## src/rtl/bcd_to_bin_conv_pkg.sv

```systemverilog
// bcd_to_bin_conv_pkg: shared FSM state type and BCD digit limit
package bcd_to_bin_conv_pkg;
  typedef enum logic [1:0] {IDLE, SHIFT, DONE} state_t;
  localparam logic [3:0] BCD_DIGIT_MAX = 4'd9;
endpackage

```

## src/rtl/bcd_digit_adjust.sv

```systemverilog
// bcd_digit_adjust: reverse double-dabble digit fix, subtracts 3 from digits >= 8
module bcd_digit_adjust (
  input  logic [3:0] d,
  output logic [3:0] q
);
  assign q = d[3] ? d - 4'd3 : d;
endmodule

```

## src/rtl/bcd_to_bin_conv.sv

```systemverilog
// bcd_to_bin_conv: sequential packed-BCD to binary converter (shift-right / subtract-3)
module bcd_to_bin_conv
  import bcd_to_bin_conv_pkg::*;
#(
  parameter int DIGITS = 8
) (
  input  logic                    clk,
  input  logic                    rst_n,
  input  logic                    in_valid,
  output logic                    in_ready,
  input  logic [(DIGITS<<2)-1:0]  in_bcd,
  output logic                    out_valid,
  input  logic                    out_ready,
  output logic [(DIGITS<<2)-1:0]  out_bin,
  output logic                    out_err
);
  localparam int W  = DIGITS << 2;
  localparam int CW = $clog2(W + 1);
  state_t         state;
  logic [CW-1:0]  cnt;
  logic [W-1:0]   bcd_reg, bin_reg, bcd_sh, bin_sh, bcd_adj;
  logic [DIGITS-1:0] bad;
  assign bcd_sh = {1'b0, bcd_reg[W-1:1]};
  assign bin_sh = {bcd_reg[0], bin_reg[W-1:1]};
  for (genvar i = 0; i < DIGITS; i++) begin : g_dig
    bcd_digit_adjust u_adj (.d(bcd_sh[(i<<2)+:4]), .q(bcd_adj[(i<<2)+:4]));
    assign bad[i] = in_bcd[(i<<2)+:4] > BCD_DIGIT_MAX;
  end
  // Control FSM: accept, iterate W shift/adjust steps, hold result until consumed
  always_ff @(posedge clk or negedge rst_n) begin
    if (!rst_n) begin
      state     <= IDLE;
      cnt       <= '0;
      bcd_reg   <= '0;
      bin_reg   <= '0;
      in_ready  <= 1'b0;
      out_valid <= 1'b0;
      out_bin   <= '0;
      out_err   <= 1'b0;
    end else begin
      case (state)
        IDLE: begin
          in_ready <= 1'b1;
          if (in_valid && in_ready) begin
            in_ready <= 1'b0;
            bcd_reg  <= in_bcd;
            bin_reg  <= '0;
            cnt      <= CW'(W);
            if (|bad) begin
              state     <= DONE;
              out_valid <= 1'b1;
              out_err   <= 1'b1;
              out_bin   <= '0;
            end else begin
              state <= SHIFT;
            end
          end
        end
        SHIFT: begin
          bcd_reg <= bcd_adj;
          bin_reg <= bin_sh;
          cnt     <= cnt - CW'(1);
          if (cnt == CW'(1)) begin
            state     <= DONE;
            out_valid <= 1'b1;
            out_bin   <= bin_sh;
          end
        end
        DONE: begin
          if (out_ready) begin
            state     <= IDLE;
            out_valid <= 1'b0;
            out_bin   <= '0;
            out_err   <= 1'b0;
          end
        end
        default: state <= IDLE;
      endcase
    end
  end
endmodule
```

## config.mk

```make
export PLATFORM = ihp-sg13g2
export DESIGN_NAME = bcd_to_bin_conv
export DESIGN_NICKNAME = d
export VERILOG_FILES = /design/src/rtl/bcd_to_bin_conv_pkg.sv /design/src/rtl/bcd_digit_adjust.sv /design/src/rtl/bcd_to_bin_conv.sv
export SDC_FILE = /design/constraint.sdc
export NUM_CORES = 1
export LEC_CHECK = 0
export ABC_CLOCK_PERIOD_IN_PS = 1230
export BUFFER_PORTS_ARGS = -buffer_cell sg13g2_buf_2
export CORE_ASPECT_RATIO = 1.4
export CORE_MARGIN = 24
export CORE_UTILIZATION = 43
export CTS_CLUSTER_DIAMETER = 40
export DETAILED_ROUTE_END_ITERATION = 8
export PLACE_DENSITY = 0.6
export SYNTH_ARGS = -nofsm -noshare
export SYNTH_HDL_FRONTEND = slang
export SYNTH_SLANG_ARGS = --single-unit
```

## constraint.sdc

```tcl
create_clock -name clk -period 1.23 [get_ports clk]
set_input_delay 0.246 -clock clk [delete_from_list [all_inputs] [get_ports clk]]
set_output_delay 0.246 -clock clk [all_outputs]
set_load 0.02 [all_outputs]
```

==> flow_results.org, run 1 <==
** Setup path
- Of all nets on the critical path, the largest fanout is 8.
- On the worst path, the slowest cell contributes a delay of 0.24 ns.
- STA classifies the critical path endpoint as a register.
- The slowest stage of the critical path belongs to the cell sg13g2_nor2b_1.
- WS Path Type :: register to register
- At the worst endpoint, the required time is 1.40 ns.
- STA classifies the critical path startpoint as a register.
- The critical path goes through nor2b_1, buf_1, buf_2, a22oi_1, o21ai_1, a22oi_1.
- Worst path most repeated cell :: sg13g2_a22oi_1
- For the worst setup path, the data arrival time is 1.34 ns.

** Power and ir drop
- Summed over all cells, the static leakage comes to 754 nW.
- VDD IR-drop max :: 20,100 uV
- Cell Pwr Density :: 923 mW/mm2
- The design draws 11.2 mW.

** Global routing
- Largest net degree at the start of global routing :: 17
- The initial antenna violation count is 0.
- The number of global-route vias before repair came to 5,039.
- Global routing usage summed across all routing layers :: 0.0741
- For this run the aggregate overflow at the end of global routing stands at 0.
- The first global-routing pass estimated 34.1 mm of wire.

** Final layout
- Once layout is complete, the utilization of the core stands at 0.527.
- Share of layout cells above drive strength 1 :: 0.234
- Area growth syn-to-layout :: 19.9%
- Area used by multi-input combinational logic :: 0.00408 mm2
- Summing all flip-flop and latch instances after layout gives 0.00520 mm2.
- The repair_antennas step left the layout with diodes totalling 0.
- Counting the fill cells in the layout gives 1,308.
- Nets@finish :: 793

** Synth
- Top area cells in the synthesized netlist :: sg13g2_dfrbpq_1 (52%), sg13g2_nand3_1 (6.0%), sg13g2_a22oi_1 (5.6%)
- In the synthesized netlist the dominant register cell turns out to be sg13g2_dfrbpq_1.
- The compound-cell area share of the yosys netlist is 0.128.
- For this run, the number of Yosys warnings is 1.
- Yosys reg bits :: 106
- Of the post-synthesis cell area, the dominant cell type holds 0.515.
- Of all cell types, the one taking the most synthesized area is sg13g2_dfrbpq_1.
- Mapped Nets :: 661
- Synth unique cells :: 32
- Post-synthesis share of cell area spent on and, or, nand and nor gates :: 0.247
- Sequential share of the synthesized area :: 0.515
- Dominant combinational cell family by area after synthesis :: simple AND/OR/NAND/NOR gates
- XOR/XNOR share of the synthesized area :: 0.0187
- Combined area of all synthesized cells :: 0.0101 mm2
- After technology mapping, the gate count stands at 625.
- Mean instance size in the synthesized netlist :: 16.1 um2
- Multiplexer area fraction after synthesis :: 0.0108

** Clocking
- Register clock-pin slew on the reported worst setup and hold paths :: 0.03 ns
- The H-tree was split into 4 levels.
- Quantity of hold-fixing buffers added after cts :: 0
- At the later pin of the worst-skew pair, clock insertion delay measures 0.31 ns.
- TritonCTS clock tree :: built
- CTS root buf :: sg13g2_buf_8
- The longest clock path from root to sink contains 2 buffers.
- TritonCTS created 17 clock buffers.
- For this design, the sink count on the clock tree is 106.

** Job
- Maxcap violations :: 0

** Detailed routing
- After the first detailed-routing iteration, the DRC count stood at 358.
- Highest layer used for signal routing :: Metal4
- WL/cell :: 28.4 um
- Metal2 wire length :: 12.1 mm
- Dividing the detail-routed via count by the number of cells gives 6.49.
- In the routed design, unresolved DRC markers number 0.
- Count of nets left with antenna violations after detail routing :: 0
- In the detailed route, the total length drawn on Metal4 is 585 um.
- After detailed routing, the total wire length is 21.6 mm.
- The final route contains 4,942 vias.
- For this run, the detailed router's first-pass iteration total came to 4.
- Metal3 layer wire length in the routed design :: 8.94 mm

** Die
- Area enclosed by the die boundary :: 0.0406 mm2
- Across the placement rows, the number of tap cells is 0.
- Chip Width :: 177 um
- Number of rows in the core area :: 47
- Measured along the y axis, the die boundary spans 229 um.
- I/O pins :: 71
- The initial utilization of the core area, before any placement, comes to 0.439.
- The floorplan step defined a core boundary enclosing 0.0229 mm2.

** STA
- In the finished design, the share of the clock period the worst path needs comes to 0.945.
- Number of max-fanout violations in the final report :: 1
- Worst max-slew margin expressed relative to the limit :: 0.888
- Hold is met by 0.130 ns.
- Derived from the worst setup path, the maximum achievable clock frequency is 0.860 GHz.
- Final hold vios :: 0
- Worst Tran Pin Value :: 0.281 ns
- The clock period could shrink to 1.16 ns.
- Worst Skew :: 0.0107 ns
- Setup slack on the critical path of the routed design comes to 0.0676 ns.
- Setup violations remaining at the end of the flow were counted as 0.
- Slew Limit Fails :: 0

** Placed design
- GP Congestion :: 0.535
- Detailed placement ended at an HPWL of 16.8 mm.
- Prior to clock tree synthesis, the placed netlist has a worst setup slack of -0.0520 ns.
- During placement, the flow inserted port buffers numbering 70.

** Status
- The run finished, with violations left.
- The checks that failed: max-fanout violations.

** Min path
- Path class of the lowest-slack min-delay path :: input pin to register
-- path summary, 6_finish.rpt --
path / start / endpoint / slack [ns] / cells past startpoint
worst max-delay path: state[0] / bcd_reg[23] / 0.07 / 6
worst min-delay path: in_bcd[19] / bcd_reg[19] / 0.13 / 3
worst max register to register: state[0] / bcd_reg[23] / 0.07 / 6
worst min register to register: bcd_reg[11] / bcd_reg[11] / 0.30 / 2
max in group asynchronous: rst_n / out_bin[5] / 0.61 / 3
min in group asynchronous: rst_n / bin_reg[31] / 0.29 / 2
-- area by class of cell --
cell class | instances | share of cell area
Timing Repair Buffer | 169 | 0.143
Sequential cell | 106 | 0.430
Clock inverter | 6 | 0.00270
Clock buffer | 17 | 0.0620
Multi-Input combinational cell | 409 | 0.338
Inverter | 54 | 0.0243
-- report_power, final --
group / internal (mW) / switching [mW] / total, mW
clock: 1.96 / 1.02 / 2.98
sequential: 5.55 / 0.390 / 5.94
combinational: 0.994 / 1.24 / 2.23
total: 8.51 / 2.65 / 11.2
-- worst max-delay path: cells and delay by family, from the launching register on --
| kind | cells | cell delay (ns) |
|---|---|---|
| compound gates | 3 | 0.24 |
| buf+inv | 2 | 0.33 |
| flops | 1 | 0.23 |
| simple gates | 1 | 0.24 |
-- timing repair --
action                     4_1_cts  5_1_grt
setup buffers                    0        2
setup endpoints to repair        0       34
resized for setup                0       10
-- cells in the final DEF (no fill, tap or decap), types with 4 or more instances in the layout --
cell / count
sg13g2_a21o_1: 4
sg13g2_a21oi_1: 17
sg13g2_a221oi_1: 4
sg13g2_a22oi_1: 52
sg13g2_and3_1: 8
sg13g2_buf_1: 45
sg13g2_buf_16: 16
sg13g2_buf_2: 102
sg13g2_buf_4: 5
sg13g2_buf_8: 18
sg13g2_dfrbpq_1: 104
sg13g2_inv_1: 60
sg13g2_mux2_1: 6
sg13g2_nand2_1: 36
sg13g2_nand2_2: 30
sg13g2_nand2b_1: 5
sg13g2_nand3_1: 67
sg13g2_nand4_1: 34
sg13g2_nor2_1: 15
sg13g2_nor2b_1: 36
sg13g2_nor3_1: 8
sg13g2_o21ai_1: 51
sg13g2_or2_1: 7
sg13g2_xnor2_1: 4
sg13g2_xor2_1: 9
-- cell usage after synthesis, types with 4 or more instances --
| library cell | number |
|---|---|
| sg13g2_xor2_1 | 9 |
| sg13g2_a21oi_1 | 17 |
| sg13g2_nor3_1 | 8 |
| sg13g2_xnor2_1 | 4 |
| sg13g2_buf_4 | 4 |
| sg13g2_nand2_2 | 30 |
| sg13g2_a22oi_1 | 52 |
| sg13g2_mux2_1 | 6 |
| sg13g2_nand2_1 | 36 |
| sg13g2_nor2_1 | 15 |
| sg13g2_buf_2 | 18 |
| sg13g2_a221oi_1 | 4 |
| sg13g2_nand2b_1 | 6 |
| sg13g2_nand4_1 | 34 |
| sg13g2_inv_1 | 54 |
| sg13g2_and3_1 | 8 |
| sg13g2_o21ai_1 | 51 |
| sg13g2_or2_1 | 7 |
| sg13g2_a21o_1 | 4 |
| sg13g2_buf_1 | 31 |
| sg13g2_dfrbpq_1 | 106 |
| sg13g2_nand3_1 | 67 |
| sg13g2_nor2b_1 | 36 |
-- routing by layer --
layer,vias to the layer above,track usage
Metal5,-,0
Metal4,0,0.000223
Metal3,116,0.107
Metal2,2305,0.200
Metal1,2521,-
-- cell families (layout without fill, tap and decap cells) --
| logic type | after synthesis | in the layout |
|---|---|---|
| buffers and inverters | 110 | 246 |
| xor gates and xnor gates | 13 | 13 |
| muxes | 6 | 6 |
| DFF | 106 | 106 |
| AOI/OAI and AO/OA | 128 | 128 |
| and+or+nand+nor | 262 | 262 |
-- per-stage QoR --
step | TNS, ns | instance area, um2 | cells
after floorplan | 0 | 10100 | 625
after global placement | -0.559 | 11300 | 736
after detailed placement | -0.547 | 11300 | 736
after CTS | 0 | 12000 | 759
after global routing | -0.00231 | 12100 | 761
final | 0 | 12100 | 761
(Power assumes the default switching activity.)
==> run 2, diff against run 1 <==
--- a/config.mk
+++ b/config.mk
@@ -5,14 +5,14 @@
 export SDC_FILE = /design/constraint.sdc
 export NUM_CORES = 1
 export LEC_CHECK = 0
-export ABC_CLOCK_PERIOD_IN_PS = 1230
+export ABC_CLOCK_PERIOD_IN_PS = 960
 export BUFFER_PORTS_ARGS = -buffer_cell sg13g2_buf_2
 export CORE_ASPECT_RATIO = 1.4
 export CORE_MARGIN = 24
 export CORE_UTILIZATION = 43
 export CTS_CLUSTER_DIAMETER = 40
 export DETAILED_ROUTE_END_ITERATION = 8
-export PLACE_DENSITY = 0.6
+export PLACE_DENSITY = 0.63
 export SYNTH_ARGS = -nofsm -noshare
 export SYNTH_HDL_FRONTEND = slang
 export SYNTH_SLANG_ARGS = --single-unit
==> constraint.sdc (replaced) <==
create_clock -name clk -period 0.96 [get_ports clk]
set_input_delay 0.192 -clock clk [delete_from_list [all_inputs] [get_ports clk]]
set_output_delay 0.192 -clock clk [all_outputs]
set_load 0.02 [all_outputs]
==> run 2 against run 1 <==
  * The run ends with max-fanout violations, negative setup slack unresolved
  * Via count rose by 7.9%
  * Global-route usage rose by 0.31 points
  * Non-clock buffer count rose by 84
  * Clock-buffer cell count rose by 8
  * Cell count rose by 12%
  * Critical path depth did not move
  * Routed wire length rose by 6.1%
  * Sequential share of layout area fell by 5.0 points
  * Largest cell class unchanged
==> flow_results.org, run 2 (synthesized netlist as in run 1, its figures left out) <==
** Global routing
- The first-pass GRT wire length is 35.6 mm (+4.5%).
- Largest net degree at the start of global routing :: 17 (unchanged)
- Number of global-route vias before repair :: 5,379 (+6.7%)
- The sum of overflow across all layers after global routing was 0 (unchanged).
- The initial antenna violation count is 0 (unchanged).
- Global routing usage summed across all routing layers :: 0.0772 (+0.00310)

** Die
- The effective utilization at floorplan was 0.439 (unchanged).
- Number of rows in the core area :: 47 (unchanged)
- The total die area is 0.0406 mm2 (unchanged).
- Die outline height :: 229 um (unchanged)
- The width of the die is 177 um (unchanged).
- I/O pins :: 71 (unchanged)
- Tap Count :: 0 (unchanged)
- Standard cell core area :: 0.0229 mm2 (unchanged)

** Final layout
- The register area was 0.00520 mm2 (+0.10%).
- # fillers :: 1,219 (-6.8%)
- Area growth syn-to-layout :: 35.7%
- Most common cell after layout, fill and taps aside :: sg13g2_dfrbpq_1
- The area of the multi-input gates was 0.00415 mm2 (+1.8%).
- Final std cell area, no fill :: 0.0137 mm2 (+13%)
- Nets@finish :: 877 (+11%)
- The share of post-route cells with drive strength above 1 came to 0.277 (+0.0428).
- The number of antenna diodes was 0 (unchanged).
- The top cell types in the final layout, fill and taps aside, are sg13g2_dfrbpq_1 (101), sg13g2_buf_1 (97), sg13g2_buf_2 (93), sg13g2_nand3_1 (67), sg13g2_inv_1 (60).

** Clocking
- Cts bufs inserted :: 17 (unchanged)
- # clock sinks :: 106 (unchanged)
- The maximum clock insertion buffer count is 2 (unchanged).
- Clock network latency to the later pin of the worst-skew pair :: 0.30 ns (about the same)
- Register clock-pin slew on the reported worst setup and hold paths :: 0.03 ns (about the same)
- CTS placed an instance of sg13g2_buf_8 at the clock tree root.
- The quantity of hold-fixing buffers added after cts is 0 (unchanged).
- The number of H-tree levels came to 4 (unchanged).
- TritonCTS clock tree :: built

** Power and ir drop
- Cell Pwr Density :: 1120 mW/mm2 (+21%)
- The maximum ir drop on the vdd rail was 18,700 uV (-6.8%).
- The post-layout total power came to 15.3 mW (+37%).
- Leak Pwr :: 688 nW (-8.8%)

** STA
- The number of endpoints with negative hold slack in the final report came to 0 (unchanged).
- Minimum setup slack in the final design :: -0.0851 ns (-0.153 ns)
- The largest clock skew in the final design is 0.0115 ns (+0.000818 ns).
- Fmax :: 0.957 GHz (+11%)
- Final cycle utilization of the critical path :: 1.09 (+0.144)
- Worst Tran Pin Value :: 0.241 ns (-0.0401 ns)
- The number of setup violations in the final report is 91 (+91).
- The post-layout minimum cycle time is 1.05 ns (-0.117 ns).
- Setup repair after global routing could not meet its margin everywhere.
- The max-slew violation count was 0 (unchanged).
- Worst max-slew margin expressed relative to the limit :: 0.904 (+0.0160)
- The max-fanout violation count is 1 (unchanged).

** Status
- The flow ran to the end, but the final reports show violations.
- The final reports fail on max-fanout violations, negative setup slack.

** Detailed routing
- The per-cell via count in the routed design came to 6.25 (-3.8%).
- Count of nets left with antenna violations after detail routing :: 0 (unchanged)
- Post-route DRC :: 0 (unchanged)
- Drt first pass iters :: 4 (unchanged)
- Vias :: 5,330 (+7.9%)
- Final wirelength :: 22.9 mm (+6.1%)
- DR iter-0 viols :: 330 (-7.8%)
- WL/cell :: 26.9 um (-5.4%)

** Setup path
- The data arrival time at the worst-slack endpoint was 1.22 ns (-0.12 ns).
- The critical path's largest stage delay came to 0.24 ns (about the same).
- WS Path Type :: register to register
- Required time of the critical path :: 1.14 ns (-0.26 ns)
- STA classifies the critical path startpoint as a register.
- Ordered list of cells on the worst path :: nand2b_2, nor4_2, buf_8, buf_2, nand2_1, nand3_1
- The number of buffers and inverters on the critical path came to 2 (unchanged).
- Family with the most delay on the worst path :: simple AND/OR/NAND/NOR gates
- The slowest stage of the critical path belongs to the cell sg13g2_nor4_2.
- STA classifies the critical path endpoint as a register.
- The worst-path maximum fanout is 8 (unchanged).

** Placed design
- The count of port buffers added during placement is 70 (unchanged).
- The final weighted congestion in routability-driven placement came to 0.533 (-0.36%).
- The placement-stage cell area came to 0.0121 mm2 (+7.7%).
- HPWL Detailed :: 17.6 mm (+4.6%)

** Job
- The number of max-cap violations was 0 (unchanged).

** Min path
- Path class of the lowest-slack min-delay path :: input pin to register
-- run 2: cell types whose count changed in the layout (fill, tap and decap cells not counted), moves of 2 or more --
cell	before	now
sg13g2_nor2_2	1	7
sg13g2_dfrbpq_2	2	5
sg13g2_a21oi_2	0	2
sg13g2_buf_4	5	15
sg13g2_nor2_1	15	9
sg13g2_nor4_1	3	1
sg13g2_buf_2	102	93
sg13g2_buf_8	18	50
sg13g2_a21oi_1	17	15
sg13g2_nor4_2	1	3
sg13g2_dfrbpq_1	104	101
sg13g2_buf_1	45	97
sg13g2_buf_16	16	23
-- run 2: metal layers --
metal	vias up	wire (um)	global-route usage	part of all wire
Metal5	-	3	0	0.00013
Metal4	2	1030	0.00156	0.045
Metal3	175	8860	0.106	0.39
Metal2	2443	13000	0.213	0.57
Metal1	2710	-	-	-
-- run 2: final cells by class --
class,instances,area share
clock buffer,25,0.0591
inverter,54,0.0215
timing repair buffer,253,0.233
multi-input combinational,409,0.304
sequential,106,0.381
clock inverter,6,0.00239
-- run 2: worst paths after layout --
| path | from | to | slack (ns) | cells after the start |
|---|---|---|---|---|
| worst max-delay path | cnt[1] | out_bin[20] | -0.09 | 6 |
| worst min-delay path | in_bcd[8] | bcd_reg[8] | 0.1 | 3 |
| worst max register to register | cnt[1] | out_bin[20] | -0.09 | 6 |
| worst min register to register | bcd_reg[5] | bcd_reg[5] | 0.31 | 2 |
| max in group asynchronous | rst_n | bcd_reg[0] | 0.30 | 4 |
| min in group asynchronous | rst_n | out_bin[13] | 0.19 | 1 |
-- run 2: through the flow --
| step | hold WS [ns] | setup WS, ns | TNS, ns | util | std cells |
|---|---|---|---|---|---|
| floorplan | 0.274 | -0.0715 | -2.14 | - | 625 |
| global placement | 0.285 | -0.185 | -9.25 | 0.528 | 797 |
| detailed placement | 0.301 | -0.235 | -10.29 | 0.529 | 798 |
| CTS | 0.0763 | -0.121 | -4.20 | 0.584 | 846 |
| global route | 0.0596 | -0.166 | -9.94 | 0.596 | 853 |
| finish | 0.0997 | -0.0851 | -3.93 | 0.596 | 853 |
-- run 2: what timing repair did --
action / in CTS / in global routing
gates resized for setup: 41 / 32
pin swaps: 37 / 37
setup endpoints to repair: 97 / 102
setup buffers: 18 / 12
-- run 2: worst min-delay path, cell delays in order --
cell and delay [ns]:
sg13g2_buf_2 0.05, sg13g2_a22oi_1 0.06, sg13g2_o21ai_1 0.04
-- run 2: report_power, final --
part	total, mW	switching [mW]	internal (mW)
logic	3.80	1.81	1.98
clock network	3.94	1.33	2.61
registers	7.59	0.473	7.12
==> run 3, diff against run 2 <==
--- a/config.mk
+++ b/config.mk
@@ -5,7 +5,7 @@
 export SDC_FILE = /design/constraint.sdc
 export NUM_CORES = 1
 export LEC_CHECK = 0
-export ABC_CLOCK_PERIOD_IN_PS = 960
+export ABC_CLOCK_PERIOD_IN_PS = 900
 export BUFFER_PORTS_ARGS = -buffer_cell sg13g2_buf_2
 export CORE_ASPECT_RATIO = 1.4
 export CORE_MARGIN = 24
@@ -13,6 +13,7 @@
 export CTS_CLUSTER_DIAMETER = 40
 export DETAILED_ROUTE_END_ITERATION = 8
 export PLACE_DENSITY = 0.63
+export RECOVER_POWER = 100
 export SYNTH_ARGS = -nofsm -noshare
 export SYNTH_HDL_FRONTEND = slang
 export SYNTH_SLANG_ARGS = --single-unit
==> constraint.sdc (replaced) <==
create_clock -name clk -period 0.9 [get_ports clk]
set_input_delay 0.18 -clock clk [delete_from_list [all_inputs] [get_ports clk]]
set_output_delay 0.18 -clock clk [all_outputs]
set_load 0.02 [all_outputs]
==> run 3 against run 2 <==
  * The run still ends with max-fanout violations, negative setup slack unresolved
  * Maximum frequency fell by 4.3%
  * Power rose by 9.9%
  * Cell count fell by 0.35%
  * Clock-buffer cell count rose by 1
  * Routed wire length rose by 4.5%
  * Sequential cell count did not move
  * Utilization rose by 1.5 points
  * Highest routed layer is now Metal4
  * Clock power rose by 6.9%
  * Sequential share of layout area fell by 0.96 points
  * Design area rose by 2.6%
  * Sequential power rose by 7.0%
==> flow_results.org, run 3 (synthesized netlist as in run 1, its figures left out) <==
** Global routing
- The sum of overflow across all layers after global routing is 0 (unchanged).
- Largest net degree at the start of global routing :: 17 (unchanged)
- The initial antenna violation count came to 0 (unchanged).
- Number of global-route vias before repair :: 5,446 (+1.2%)
- The combined global-route utilization of all metal layers is 0.0796 (+0.00247).
- The first-pass GRT wire length is 36.7 mm (+3.0%).

** Min path
- Launch instance of the worst min-delay path :: in_bcd[31]
- Path class of the lowest-slack min-delay path :: input pin to register

** Clocking
- The maximum clock insertion buffer count came to 2 (unchanged).
- The number of H-tree levels was 4 (unchanged).
- The clock-pin slew reported for the worst setup and hold paths after clock tree synthesis came to 0.03 ns (about the same).
- TritonCTS clock tree :: built
- Clock network latency to the later pin of the worst-skew pair :: 0.30 ns (about the same)
- # clock sinks :: 106 (unchanged)
- The cell sitting at the root of the clock tree is a sg13g2_buf_8.
- The clock buffer count from CTS was 17 (unchanged).

** Die
- Initial Util :: 0.439 (unchanged)
- Chip Width :: 177 um (unchanged)
- Tap Count :: 0 (unchanged)
- Standard cell core area :: 0.0229 mm2 (unchanged)
- The top-level I/O count was 71 (unchanged).
- Area enclosed by the die boundary :: 0.0406 mm2 (unchanged)
- The y dimension of the die came to 229 um (unchanged).
- Number of rows in the core area :: 47 (unchanged)

** Final layout
- The share of post-route cells with drive strength above 1 came to 0.239 (-0.0378).
- The final core utilization is 0.611 (+0.0153).
- The top cell types in the final layout, fill and taps aside, are sg13g2_buf_1 (137), sg13g2_dfrbpq_1 (102), sg13g2_nand3_1 (67), sg13g2_inv_1 (59), sg13g2_buf_2 (53).
- Most common cell after layout, fill and taps aside :: sg13g2_buf_1
- The final instance count without filler cells is 850 (-0.35%).
- The post-route standard cell area excluding fillers is 0.0140 mm2 (+2.6%).
- The layout filler cell count is 1,163 (-4.6%).
- From synthesis to final layout, the design area changed by 39.1%.
- The area of the multi-input gates was 0.00420 mm2 (+1.2%).
- Sequential cell area :: 0.00520 mm2 (about the same)
- Nets@finish :: 873 (-0.46%)
- Count of inserted antenna diode cells :: 0 (unchanged)

** Status
- Violations in the final reports :: max-fanout violations, negative setup slack
- The run finished, with violations left.

** Job
- Maxcap violations :: 0 (unchanged)

** Power and ir drop
- The maximum ir drop on the vdd rail was 24,000 uV (+28%).
- The switching power of the nets is 4.00 mW (+11%).
- The combinational power share was 0.268 (+0.020).
- The leakage power figure is 684 nW (-0.71%).
- Sequential fraction of design power :: 0.482 (-0.013)
- Cell Pwr Density :: 1200 mW/mm2 (+7.2%)
- The internal power summed over all cells was 12.8 mW (+9.7%).
- The power share of the clock group is 0.250 (-0.007).
- Post-layout power :: 16.8 mW (+9.9%)
- Switching portion of total power :: 0.237 (+0.00162)

** STA
- Final cycle utilization of the critical path :: 1.21 (+0.125)
- The max-fanout violation count was 1 (unchanged).
- The top achievable clock speed is 0.916 GHz (-4.3%).
- Worst Skew :: 0.00903 ns (-0.00251 ns)
- Final hold vios :: 0 (unchanged)
- The worst relative slew slack came to 0.901 (-0.00323).
- Setup repair after global routing could not meet its margin everywhere.
- The slack of the critical path came to -0.192 ns (-0.107 ns).
- The number of setup violations in the final report is 105 (+15%).
- The slew at the pin closest to its max-slew limit is 0.249 ns (+0.00810 ns).
- Hold slack final :: 0.0951 ns (-0.00461 ns)
- Tmin final :: 1.09 ns (+0.0472 ns)
- Slew Limit Fails :: 0 (unchanged)
- Setup tns final :: -12.10 ns (-8.17 ns)

** Setup path
- Critical Path Sink Type :: register
- Category of the worst setup path launch point :: register
- The worst-path maximum fanout was 8 (unchanged).
- Launch point of the critical path :: state[0]
- The data arrival time at the worst-slack endpoint is 1.26 ns (+0.04 ns).
- In this run the critical register-to-register path is launched from state[0].
- Required time of the critical path :: 1.06 ns (-0.08 ns)
- By startpoint and endpoint, the worst setup path is classified as register to register.

** Detailed routing
- WL/cell :: 28.2 um (+4.9%)
- Vias :: 5,390 (+1.1%)
- The detailed-route DRC error count is 0 (unchanged).
- Count of nets left with antenna violations after detail routing :: 0 (unchanged)
- DR iter-0 viols :: 317 (-3.9%)
- Number of vias per cell after detailed routing :: 6.34 (+1.5%)
- The total wirelength of the detailed-routed design came to 23.9 mm (+4.5%).
- The first-pass detailed-route iteration total is 5 (+1).

** Placed design
- Number of placed cells counting well taps :: 798 (unchanged)
- Quantity of I/O buffers inserted on ports :: 70 (unchanged)
- The pre-CTS worst setup slack was -0.364 ns (-0.129 ns).
- Post-place instance area :: 0.0121 mm2 (-0.18%)
- The total half-perimeter wirelength after legalization and detailed placement is 17.5 mm (-0.47%).
- GP Congestion :: 0.534 (+0.19%)
==> run 3: changes by cell type in the layout (fill, tap and decap cells not counted), sizes merged <==
cell,delta
buf,-3
==> run 3: layout make-up <==
type / count / share of cell area
clock buffers: 26 / 0.0581
clock inverters: 6 / 0.00233
inverters: 54 / 0.0211
multi-input cells: 409 / 0.300
flip-flops and latches: 106 / 0.371
repair buffers: 249 / 0.248
==> run 3: what timing repair did <==
item	in CTS	in global routing
hold endpoints to repair	0	0
resized for setup	71	48
setup buffers	16	8
endpoints found under the setup margin	104	106
pin swaps	62	38
hold buffers	0	0
==> run 3: critical path: stages, from the launching register on <==
cell             delay (ns)
sg13g2_dfrbpq_2        0.24
sg13g2_nand2b_2        0.08
sg13g2_or4_1           0.27
sg13g2_buf_8           0.13
sg13g2_buf_16          0.09
sg13g2_nand3_1         0.06
sg13g2_nand3_1         0.09
==> run 3: worst paths after layout <==
| kind | endpoint | slack (ns) | cells after the start |
|---|---|---|---|
| max in group asynchronous | bcd_reg[28] | 0.14 | 3 |
| worst min-delay path | bcd_reg[31] | 0.1 | 3 |
| worst max-delay path | out_bin[17] | -0.19 | 6 |
| worst max register to register | out_bin[17] | -0.19 | 6 |
| worst min register to register | bcd_reg[11] | 0.30 | 2 |
| min in group asynchronous | out_bin[8] | 0.40 | 2 |
==> run 3: routing by layer <==
metal	vias to the layer above	GRT usage	routed length (um)
Metal1	2701	-	-
Metal2	2505	0.225	13500
Metal3	184	0.107	9210
Metal4	0	0.000894	1210
Metal5	-	0	0
==> run 3: power groups by stage <==
| stage | clock (mW) | combinational (mW) | sequential, mW |
|---|---|---|---|
| 6_report | 4.21 | 4.51 | 8.12 |
| 5_1_grt | 4.42 | 4.86 | 8.21 |
| 4_1_cts | 4.26 | 4.17 | 8.10 |
| 3_5_place_dp | 0 | 3.31 | 8.14 |
| 3_3_place_gp | 0 | 3.22 | 8.11 |
| 2_1_floorplan | 0 | 2.07 | 7.99 |
